[config.mk]
export PLATFORM = asap7
export DESIGN_NAME = fib_datapath
export DESIGN_NICKNAME = d
export VERILOG_FILES = /design/src/rtl/fib_datapath.sv
export SDC_FILE = /design/constraint.sdc
export NUM_CORES = 1
export LEC_CHECK = 0
export ABC_AREA = 1
export BUFFER_PORTS_ARGS = -buffer_cell BUFx4_ASAP7_75t_R
export CORE_AREA = 1.2 1.2 14.7 14.9
export CORNER = TC
export CTS_BUF_LIST = BUFx4_ASAP7_75t_R BUFx8_ASAP7_75t_R
export DETAILED_ROUTE_END_ITERATION = 10
export DIE_AREA = 0 0 15.9 16.1
export GPL_TIMING_DRIVEN = 0
export PLACE_DENSITY = 0.75
export SETUP_SLACK_MARGIN = 20.0
export SYNTH_ARGS = -nofsm -noshare
export SYNTH_HDL_FRONTEND = slang
export SYNTH_SLANG_ARGS = --single-unit
[constraint.sdc]
# times in ps, capacitances in fF
create_clock -name CLK -period 480 [get_ports CLK]
set_clock_uncertainty 15 [all_clocks]
set_input_delay 96 -clock CLK [delete_from_list [all_inputs] [get_ports CLK]]
set_output_delay 96 -clock CLK [all_outputs]
set_load 0.5 [all_outputs]
[src/rtl/fib_datapath.sv]
// fib_datapath: iterative Fibonacci F(n) engine; optional sticky overflow flag under FIB_OVF_DET_EN
module fib_datapath #(
  parameter int DATA_W = 32,
  parameter int IDX_W  = 6
) (
  input  logic              CLK,
  input  logic              rst,
  input  logic              load,
  input  logic [IDX_W-1:0]  n_in,
  input  logic              cnt_en,
  output logic              done,
  output logic [DATA_W-1:0] fib_out,
`ifdef FIB_OVF_DET_EN
  output logic              ovf,
`endif
  output logic [IDX_W-1:0]  idx
);
  typedef enum logic [1:0] {IDLE, RUN, DONE} state_t;
  state_t state, state_nxt;
  logic [DATA_W-1:0] a, b, sum;
  logic [IDX_W-1:0] target;
  logic step;
  assign step = state == RUN && cnt_en && !load;
  assign fib_out = a;
`ifdef FIB_OVF_DET_EN
  logic carry, b_wrap;
  assign {carry, sum} = {1'b0, a} + {1'b0, b};
  // b_wrap marks b as inexact; once that b moves into a, fib_out is inexact for good
  always_ff @(posedge CLK or posedge rst)
    if (rst) begin
      b_wrap <= 1'b0;
      ovf <= 1'b0;
    end else if (load) begin
      b_wrap <= 1'b0;
      ovf <= 1'b0;
    end else if (step) begin
      b_wrap <= b_wrap | carry;
      ovf <= ovf | b_wrap;
    end
`else
  assign sum = a + b;
`endif
  // next state: load restarts from anywhere, last step of RUN finishes
  always_comb begin
    state_nxt = state;
    state_nxt = load ? (n_in == '0 ? DONE : RUN)
              : (step && idx + IDX_W'(1) == target) ? DONE : state;
  end
  // state, done flag and Fibonacci pair registers
  always_ff @(posedge CLK or posedge rst)
    if (rst) begin
      state <= IDLE;
      done <= 1'b0;
      a <= '0;
      b <= DATA_W'(1);
      idx <= '0;
      target <= '0;
    end else begin
      state <= state_nxt;
      done <= state_nxt == DONE;
      if (load) begin
        a <= '0;
        b <= DATA_W'(1);
        idx <= '0;
        target <= n_in;
      end else if (step) begin
        a <= b;
        b <= sum;
        idx <= idx + IDX_W'(1);
      end
    end
endmodule
Word-level counts from Yosys, hierarchy flattened
Cells that the tools add are included.
{ "op_classes": {"add_sub_neg": 2, "mul": 0, "n_div": 0, "magnitude_cmp": 0, "n_eq_ne": 3, "n_shift": 0, "n_mux": 9, "bitwise_logic": 0, "reduce_logical": 6} }
{ "op_table": {"columns": ["cell", "n"], "rows": [
  ["32-bit 2-to-1 mux", 4],
  ["32-bit adder", 1],
  ["6-bit 2-to-1 mux", 2],
  ["6-bit by 1-bit adder with 6-bit output (second input constant)", 1],
  ["6-bit equality test", 1],
  ["6-bit logical NOT", 1],
  ["2-bit 2-to-1 mux", 3],
  ["1-bit logical AND", 3],
  ["2-bit by 1-bit equality test with 1-bit output (second input constant)", 1],
  ["2-bit equality test (second input constant)", 1],
  ["2-bit nonzero test", 1],
  ["1-bit logical NOT", 1]
]} }
{ "word_totals": {"register_bits": 79, "latchBits": 0, "ramBits": 0, "mem_bits_ro": 0, "output_inout_bits": 39, "n_memories": 0} }

Logic depth before layout (Yosys ltp)
Gate-level depths: netlist of the first run.
{ "logic_depth": {"ltp_word": 7, "ltp_mapped": 11, "mapped_depth_nobuf": 11} }

Worst setup path after synthesis of the first run
OpenSTA, ideal clock, no wires.
{ "synth_path": {"kind": "register -> register", "start": "reg b[0]", "end": "reg b[26]", "arrival_time_ps": 291.8, "t_required_ps": 441.2, "path_slack_ps": 149.4, "stages_incl_launch_ff": 12, "synth_period_minus_slack_ps": 330.6, "cell_sequence": "DFFASRHQNx1 NOR2x1 INVx1 FAx1 INVx1 NOR3x1 OAI21x1 OAI21x1 NAND2x2 NAND2x2 AND2x4 OAI21x1"} }
{ "synth_via": {"elab_chain_len": 3} }
{ "synth_rtl": {"columns": ["item", "line", "source"], "rows": [
  ["from (decl)", "20", "logic [DATA_W-1:0] a, b, sum;"],
  ["from (signal assigned)", "68", "b <= sum;"],
  ["32-bit adder", "41", "assign sum = a + b;"],
  ["32-bit 2-to-1 mux", "66", "end else if (step) begin"],
  ["32-bit 2-to-1 mux", "61", "if (load) begin"]
]} }
No other way between the ends. The select of a mux whose other input is x is not followed.
A chain may end at the register's enable or synchronous reset.

Worst setup path after layout of the first run
Same ends and word-level chain as after synthesis.

==> qor.yml, run 1 <==
place_area_um2: 110.0
drt_wl_total_mm: 1.813
synth.most_common_cell: "INVx1"
grt_pass1_wl_mm: 2.981
initial_core_util_pct: 54.18
holdWs_ps: 39.68
dr_wl_m4_um: 135
fin_crit_sh_pct: 75.04
viasPerCell: 6.604
clock_latency_ps: 66
p_int_w: 0.0001740
drc_errors: 0
powerDensity_nw_per_um2: 2481
wl_m3_um: 924
ant_nets: 0
dieArea_um2: 256.0
wl_per_cell_um: 1.764
syn_area_um2: 98.34
p_sw_w: 0.0001026
cts.clk_slew.worst_paths_ps: 26
grt_use_total_pct: 9.002
maxSlewViolCount: 0
ys_ff_latch: 79
drt_iter0_drc: 67
fin_nets: 935
drive_gt1_share_pct: 21.44
num_rows: 50
swShare_pct: 37.09
grt-ovfl-total: 0
clockBufferDepth: 2
ys_warn_count: 1
ctsHoldBuffers: 0
cp-end-kind: "register"
design_area_um2: 111.5
ctsRootBufferMaster: "BUFx4"
fp.dieH_um: 16.10
async_reset_ff_share_pct: 100.0
cts_setup_buffers: 0
synth_common_cells: "141 x INVx1, 106 x OAI21x1, 102 x NAND2x1, 89 x NOR2x1, 79 x DFFASRHQNx1"
ys_types: 36
ys_seq_area_share_pct: 30.45
finalSetupViolations: 0
cts_tree: "done"
cts_made_buffers: 9
worst_pin_slew_ps: 128.8
vias: 6789
hpwlAfterDp_mm: 1.491
crit_arrival_ps: 393
timing.setup.tns_ps: 0
syn_inst: 786
area_growth_pct: 13.42
rsz0062_at_grt: "false"
hold_viol_final: 0
avgSynthCellArea_um2: 0.1251
maxCapViolations: 0
ios: 49
path_class: "reg -> reg"
h-tree-depth: 3
hp-class: "in -> reg"
synth_flop_cell: "DFFASRHQNx1"
fillers: 1059
clock_power_share_pct: 42.2
crit_path_start_kind: "register"
crit_required_ps: 513
gp_congestion: 0.5541
max-slew-margin-rel_pct: 59.76
max_freq_mhz: 2776
drt_first_pass_iters: 3
synth_top_area_cell: "DFFASRHQNx1"
final.min_clock_period_ps: 360.2
synthTopCellsByArea: "DFFASRHQNx1 30%, OAI21x1 13%, NAND2x1 9.1%"
yosysTopAreaCellShare_pct: 30.45
ir_drop_mv: 1.158
grt_pass1_vias: 6339
outcome: "finished, final reports clean"
cts.sinks: 79
diodes: 0
fp.dieW_um: 15.90
core_area_um2: 181.5
wl_m2_um: 711
cts_resized: 0
leakagePower_nw: 89.14
port_buffers: 48
path_max_fanout: 5
seq_power_share_pct: 42.5
grt_max_degree: 42
combinationalPowerShare_pct: 15.3
flip-flops by register name (all words and copies together) (netlist names):
signal / count
b: 32
fib_out: 32
idx: 6
target: 6
state: 2
done: 1
worst max-delay path, stage by stage (launching register included):
cell and delay, ps:
DFFASRHQNx1 76, NOR2x1 25, INVx1 18, FAx1 27, INVx1 26, NOR3x1 21, OAI21x1 34, OAI21x1 33
NAND2x2 21, NAND2x2 13, AND2x4 20, OAI21x1 11
power groups by stage:
| stage | logic (W) | clock network [W] | registers [W] |
|---|---|---|---|
| 4_1_cts | 0.0000426 | 0.000118 | 0.000118 |
| 3_3_place_gp | 0.0000410 | 0 | 0.000121 |
| 6_report | 0.0000425 | 0.000117 | 0.000118 |
| 2_1_floorplan | 0.0000323 | 0 | 0.000121 |
| 5_1_grt | 0.0000451 | 0.000125 | 0.000118 |
| 3_5_place_dp | 0.0000426 | 0 | 0.000121 |
per-stage QoR:
step           setup slack, ps  utilization [%]  instances  total power [W]
6_report                 119.8            61.45       1028        0.0002767
5_1_grt                  101.8            61.45       1028        0.0002874
4_1_cts                  120.6            61.45       1028        0.0002784
3_5_place_dp             121.5            60.62       1013        0.0001639
3_3_place_gp            -38.37            60.36       1012        0.0001624
2_1_floorplan            67.10                -        864        0.0001534
final cells by class:
class	instances	area, um^2	area share [%]
Multi-Input combinational cell	538	60.10	53.88
Sequential cell	79	29.95	26.85
Inverter	150	6.765	6.065
Timing Repair Buffer	49	5.336	4.784
Tie cell	79	3.455	3.098
Tap cell	100	2.916	2.614
Buffer	18	1.516	1.359
Clock buffer	10	1.094	0.9804
Clock inverter	5	0.4082	0.3660
routing by layer:
metal | part of all wire [%] | track usage [%] | vias to the layer above
M3 | 51 | 18.48 | 260
M4 | 7.4 | 2.121 | 35
M5 | 2.3 | 2.356 | 0
M1 | - | - | 2691
M7 | 0 | 0 | -
M6 | 0 | 0 | 0
M2 | 39 | 20.83 | 3803
worst paths after layout:
check                                      start                endpoint  slack (ps)  depth (start not counted)
setup / recovery                b[0]$_DFFE_PP1P_       b[26]$_DFFE_PP0P_         120                         11
hold / removal                           n_in[0]   target[0]$_DFFE_PP0P_          40                          2
setup reg to reg                b[0]$_DFFE_PP1P_       b[26]$_DFFE_PP0P_         120                         11
hold reg to reg            target[1]$_DFFE_PP0P_   target[1]$_DFFE_PP0P_          45                          1
max in group asynchronous                    rst       b[16]$_DFFE_PP0P_         311                          3
min in group asynchronous                    rst  fib_out[0]$_DFFE_PP0P_          43                          2
layout by cell type (no fill, tap or decap), types with 2 or more instances in the layout:
| cell | instances |
|---|---|
| AND3x1 | 3 |
| NOR2x2 | 7 |
| AO21x1 | 9 |
| BUFx6f | 2 |
| OR2x2 | 3 |
| TIEHIx1 | 79 |
| OA21x2 | 6 |
| INVx3 | 3 |
| NAND2x1 | 102 |
| XOR2x2 | 26 |
| BUFx4 | 57 |
| AO22x1 | 37 |
| NOR2x1 | 89 |
| INVx4 | 3 |
| INVx1 | 140 |
| AND2x4 | 2 |
| NOR3x1 | 3 |
| XOR2x1 | 2 |
| NAND2x2 | 13 |
| AND2x2 | 25 |
| OAI21x1 | 106 |
| DFFASRHQNx1 | 79 |
| INVx2 | 8 |
| BUFx2 | 14 |
| AOI21x1 | 52 |
| NAND3x1 | 4 |
| OAI22x1 | 7 |
| OR3x1 | 3 |
| XNOR2x2 | 20 |
| XNOR2x1 | 2 |
| AO32x1 | 10 |
| MAJx2 | 4 |
kinds of logic after synthesis:
group	Yosys count	share of synthesized area (%)
and+or+nand+nor	256	24.83
adders and majority gates	5	0.7413
other	1	0.04448
xor gates and xnor gates	50	8.213
AOI/OAI and AO/OA	227	27.32
buffers and inverters	168	8.391
DFF	79	30.45
No activity file was read; power rests on OpenSTA's default activity.
==> inputs of run 2 (changes only) <==
PLACE_DENSITY = 0.77   (was 0.75)
clock period = 330 ps   (was 480 ps; I/O delays follow)
==> run 2 against run 1 <==
Net effect:
- clock power increased by 45%
- sequential share of layout area fell by 1.6 points
- register-to-register slack lost 120 ps
- via count rose by 5.5%
- sequential power rose by 45%
- critical path depth fell by 1
- power is 47% higher
- hold slack worse by 32 ps
- highest routed layer unchanged
- critical path type unchanged
==> qor.yml, run 2 (same netlist as run 1, synthesis figures left out) <==
powerDensity_nw_per_um2: 3421  # +38%
swShare_pct: 38.83  # +1.7 points
maxCapViolations: 0  # unchanged
hp-class: "in -> reg"
r2r-end: "b[18]$_DFFE_PP0P_"
critPathSlowestCell: "DFFASRHQNx1"
drc_errors: 0  # unchanged
hpwlAfterDp_mm: 1.505  # +0.97%
crit_required_ps: 363  # -150 ps
cp_slowest_stage_delay_ps: 67  # -9 ps
dr_wl_m4_um: 144  # +6.7%
rsz0062_at_grt: "true"
grt_pass1_vias: 6719  # +6.0%
rrSetupSlack_ps: 2  # -117 ps
clock_latency_ps: 67  # about the same
fp.dieH_um: 16.10  # unchanged
path_common_cell: "OAI21x1"
path_class: "reg -> reg"
worst_pin_slew_ps: 96.51  # -32.26 ps
combinationalPowerShare_pct: 16.1  # +0.8 points
path_max_fanout: 4  # -1
finalSetupViolations: 0  # unchanged
grt_max_degree: 32  # -24%
final_common_cell: "INVx1"
area_growth_pct: 20.70
drt_iter0_drc: 88  # +31%
leakagePower_nw: 105.0  # +18%
clockBufferDepth: 2  # unchanged
cts.sinks: 79  # unchanged
wl_m2_um: 738  # +3.8%
cp-end-kind: "register"
h-tree-depth: 3  # unchanged
grt_pass1_wl_mm: 3.178  # +6.6%
num_rows: 50  # unchanged
port_buffers: 48  # unchanged
holdWs_ps: 7.240  # -32.44 ps
max_freq_mhz: 3053  # +10%
fp.dieW_um: 15.90  # unchanged
initial_core_util_pct: 54.18  # unchanged
seq_power_share_pct: 42.0  # -0.5 points
viasPerCell: 6.500  # -1.6%
design_area_um2: 118.7  # +6.4%
min_from: "n_in[4]"
drive_gt1_share_pct: 28.04  # +6.6 points
min_to: "target[4]$_DFFE_PP0P_"
outcome: "finished, final reports clean"
timing.setup.tns_ps: 0  # unchanged
fin_nets: 1009  # +7.9%
maxSlewViolCount: 0  # unchanged
diodes: 0  # unchanged
ios: 49  # unchanged
crit_arrival_ps: 360  # -33 ps
cts.clk_slew.worst_paths_ps: 29  # +3 ps
fin_crit_sh_pct: 99.27  # +24 points
ant_nets: 0  # unchanged
r2r_start: "b[0]$_DFFE_PP1P_"
hold_viol_final: 0  # unchanged
ir_drop_mv: 1.660  # +43%
reg2reg_depth: 10  # -1
final.min_clock_period_ps: 327.6  # -32.62 ps
dieArea_um2: 256.0  # unchanged
place_area_um2: 110.2  # +0.19%
grt_use_total_pct: 9.503  # +0.50 points
top_layer: "M5"
gp_congestion: 0.5632  # +1.6%
wl_m3_um: 993  # +7.5%
path_cells: "NOR2x1 -> INVx2 -> FAx1 -> INVx1 -> NOR3x1 -> OAI21x1 -> OAI21x1 -> AOI21x1 -> AND2x2 -> OAI21x1"
fillers: 995  # -6.0%
grt-ovfl-total: 0  # unchanged
p_sw_w: 0.0001576  # +54%
ctsRootBufferMaster: "BUFx4"
vias: 7163  # +5.5%
core_area_um2: 181.5  # unchanged
crit_path_start_kind: "register"
p_int_w: 0.0002483  # +43%
whs_path_depth: 2  # unchanged
power.total_w: 0.0004060  # +47%
drt_first_pass_iters: 4  # +1
cts_made_buffers: 9  # unchanged
drt_wl_total_mm: 1.916  # +5.7%
max-slew-margin-rel_pct: 69.84  # +10 points
cts_tree: "done"
clock_power_share_pct: 41.9  # -0.3 points
wl_per_cell_um: 1.739  # -1.4%
final_cell_mix: "137 x INVx1, 106 x OAI21x1, 100 x NAND2x1"
## run 2: changes by cell type in the layout (fill, tap and decap cells not counted), sizes merged
cell,before,now
BUF,77,150
CKINVDC,0,1
## run 2: worst max-delay path by stage
stage                           from                end  slack, ps  cells past startpoint
floorplan           b[0]$_DFFE_PP1P_  b[26]$_DFFE_PP0P_          2                     11
global placement    b[0]$_DFFE_PP1P_  b[26]$_DFFE_PP0P_        -25                     11
detailed placement  b[0]$_DFFE_PP1P_  b[26]$_DFFE_PP0P_        -24                     11
CTS                 b[0]$_DFFE_PP1P_  b[26]$_DFFE_PP0P_          5                     11
global route        b[0]$_DFFE_PP1P_  b[26]$_DFFE_PP0P_         -9                     11
finish              b[0]$_DFFE_PP1P_  b[18]$_DFFE_PP0P_          2                     10
## run 2: power groups by stage
stage	combinational [W]	clock [W]	sequential, W
floorplan	0.0000470	0	0.000176
global placement	0.0000597	0	0.000176
detailed placement	0.0000627	0	0.000176
CTS	0.0000648	0.000173	0.000171
global route	0.0000692	0.000183	0.000171
finish	0.0000653	0.000170	0.000171
## run 2: area by class of cell
class	instances	area, um^2	share of cell area, %
Multi-Input combinational cell	538	60.40	50.89
Sequential cell	79	29.95	25.23
Timing Repair Buffer	123	11.97	10.08
Inverter	150	6.809	5.736
Tie cell	79	3.455	2.911
Tap cell	100	2.916	2.457
Buffer	18	1.516	1.277
Clock buffer	9	0.9185	0.7739
Clock inverter	6	0.7582	0.6387
## run 2: layer usage
layer | up-vias | track usage (%)
M7 | - | 0
M1 | 2838 | -
M4 | 40 | 2.058
M6 | 0 | 0
M5 | 0 | 2.324
M3 | 290 | 19.57
M2 | 3995 | 22.23
## run 2: per-stage QoR
stage          cells  worst slack (ps)  util [%]
3_5_place_dp    1014            -24.33     60.73
5_1_grt         1102            -9.125     65.39
2_1_floorplan    864             1.980         -
6_report        1102             2.421     65.39
4_1_cts         1095             5.138     64.89
3_3_place_gp    1012            -24.86     60.37
## run 2: what timing repair did
action / CTS / global route
hold endpoints to repair: 5 / 0
resized for setup: 1 / 8
setup buffers: 65 / 7
pin swaps: 19 / 19
hold buffers: 1 / 0
cloned: 0 / 0
setup endpoints to repair: 21 / 22
## run 2: worst max-delay path, delay by kind of cell, from the launching register on
family / cells / cell delay, ps
AOI/OAI and AO/OA: 4 / 95
adders and majority gates: 1 / 31
buffers and inverters: 2 / 36
DFF: 1 / 67
and+or+nand+nor: 3 / 64
==> inputs of run 3 (changes only) <==
CTS_BUF_LIST = default   (was BUFx4_ASAP7_75t_R BUFx8_ASAP7_75t_R)
REMOVE_ABC_BUFFERS = 1   (was default)
SETUP_SLACK_MARGIN = default   (was 20.0)
==> run 3 against run 2 <==
Net effect:
- the run now ends with setup timing unresolved
- sequential power is essentially flat
- global-route usage fell by 0.99 points
- power up 3.7%
- register-to-register slack worse by 8 ps
- maximum frequency decreased by 2.3%
- routed wire length decreased by 8.5%
- combinational power shrank 3.1%
- die area unchanged
- critical endpoint is now b[26]$_DFFE_PP0P_
- highest routed layer unchanged
==> qor.yml, run 3 (same netlist as run 1, synthesis figures left out) <==
outcome: "finished, violations left"
cts_tree: "done"
r2r_start: "b[0]$_DFFE_PP1P_"
hpwlAfterDp_mm: 1.366  # -9.3%
fin_nets: 967  # -4.2%
drive_gt1_share_pct: 24.45  # -3.6 points
hp-class: "in -> reg"
max_freq_mhz: 2981  # -2.3%
grt_pass1_vias: 6219  # -7.4%
path_class: "reg -> reg"
clockBufferDepth: 2  # unchanged
viasPerCell: 6.412  # -1.4%
crit_start: "b[0]$_DFFE_PP1P_"
ant_nets: 0  # unchanged
dieArea_um2: 256.0  # unchanged
area_growth_pct: 17.63
grt_use_total_pct: 8.517  # -0.99 points
initial_core_util_pct: 54.18  # unchanged
violations: "setup timing"
rsz0062_at_grt: "true"
power.total_w: 0.0004208  # +3.7%
path_max_fanout: 4  # unchanged
cts.clk_slew.worst_paths_ps: 29  # about the same
final_cell_mix: "139 x INVx1, 106 x OAI21x1, 102 x NAND2x1"
rrSetupSlack_ps: -5  # -8 ps
worst_pin_slew_ps: 161.0  # +64.45 ps
gp_congestion: 0.5752  # +2.1%
min_from: "n_in[4]"
worst_slack_ps: -5.437  # -7.858 ps
max-slew-margin-rel_pct: 49.70  # -20 points
drc_errors: 0  # unchanged
r2r-end: "b[26]$_DFFE_PP0P_"
cts.sinks: 79  # unchanged
reg2reg_depth: 11  # +1
wl_per_cell_um: 1.653  # -4.9%
ctsRootBufferMaster: "BUFx4"
powerDensity_nw_per_um2: 3638  # +6.4%
leakagePower_nw: 97.95  # -6.7%
clock_latency_ps: 67  # about the same
grt_pass1_wl_mm: 2.869  # -9.7%
dp_cells: 999  # -1.5%
fin_crit_sh_pct: 101.6  # +2.4 points
drt_wl_total_mm: 1.754  # -8.5%
hold_viol_final: 0  # unchanged
final_cells: 1061  # -3.7%
maxSlewViolCount: 0  # unchanged
fp.dieW_um: 15.90  # unchanged
num_rows: 50  # unchanged
drt_first_pass_iters: 4  # unchanged
cp-end-kind: "register"
grt_max_degree: 69  # +120%
drt_iter0_drc: 93  # +5.7%
vias: 6803  # -5.0%
fp.dieH_um: 16.10  # unchanged
min_to: "target[4]$_DFFE_PP0P_"
final.min_clock_period_ps: 335.4  # +7.858 ps
crit_arrival_ps: 368  # +7 ps
finalSetupViolations: 2  # +2
core_area_um2: 181.5  # unchanged
ios: 49  # unchanged
holdWs_ps: 7.389  # +0.1494 ps
diodes: 0  # unchanged
final_common_cell: "INVx1"
ir_drop_mv: 2.694  # +62%
port_buffers: 48  # unchanged
whs_path_depth: 2  # unchanged
grt-ovfl-total: 0  # unchanged
crit_required_ps: 362  # about the same
h-tree-depth: 3  # unchanged
crit_path_start_kind: "register"
maxCapViolations: 0  # unchanged
cts_made_buffers: 9  # unchanged
-- run 3: changes by cell type in the layout (fill, tap and decap cells not counted), sizes merged --
cell and delta:
BUF -41, CKINVDC +1, INV -1
-- run 3: what timing repair did --
item	CTS	global route
gates resized for setup	1	3
hold buffers	1	0
cloned	0	0
setup buffers	13	32
endpoints found under the setup margin	70	34
pin swaps	5	11
endpoints found under the hold margin	8	0
-- run 3: worst max path at each step --
stage | to | slack [ps] | depth (start not counted)
floorplan | b[11]$_DFFE_PP0P_ | -92 | 5
global route | b[26]$_DFFE_PP0P_ | -22 | 11
finish | b[26]$_DFFE_PP0P_ | -5 | 11
detailed placement | b[9]$_DFFE_PP0P_ | -78 | 5
CTS | b[26]$_DFFE_PP0P_ | -8 | 11
global placement | b[11]$_DFFE_PP0P_ | -201 | 6
-- run 3: critical path, cell delays in order (launching register included) --
cell	delay, ps
DFFASRHQNx1	68
NOR2x1	22
INVx1	16
FAx1	26
INVx1	23
NOR3x1	21
OAI21x1	31
OAI21x1	29
NAND2x2	20
NAND2x2	12
AND2x4	19
OAI21x1	11
-- run 3: final cells by class --
type                            count  area [um^2]
Multi-Input combinational cell    538        60.27
Fill cell                         975        65.84
Tie cell                           79        3.455
Tap cell                          100        2.916
Clock buffer                       10        1.094
Sequential cell                    79        29.95
Inverter                          150        6.780
Clock inverter                      6        1.050
Timing Repair Buffer               99        10.16
-- run 3: routing by layer --
| metal | vias to the layer above | wire [um] | global-route usage (%) |
|---|---|---|---|
| M1 | 2755 | - | - |
| M2 | 3759 | 680 | 20.14 |
| M3 | 255 | 915 | 17.28 |
| M4 | 34 | 126 | 2.495 |
| M5 | 0 | 31 | 1.549 |
| M6 | 0 | 0 | 0 |
| M7 | - | 0 | 0 |
-- run 3: metrics by stage --
stage / setup slack [ps] / setup TNS (ps) / cell area (um^2) / utilization [%]
after floorplan: -92.45 / -2274 / 100.2 / -
after global placement: -200.9 / -11398 / 108.1 / 59.53
final: -5.437 / -7.860 / 115.7 / 63.73
after CTS: -7.595 / -33.91 / 112.7 / 62.08
after global routing: -22.21 / -121.5 / 115.7 / 63.73
after detailed placement: -77.53 / -3988 / 109.2 / 60.17
-- run 3: report_power, final --
part	switching (W)	total [W]	leakage, nW	internal (W)
sequential	0.00000494	0.000171	11.5	0.000166
clock	0.000115	0.000186	2.09	0.0000714
combinational	0.0000398	0.0000633	84.4	0.0000234
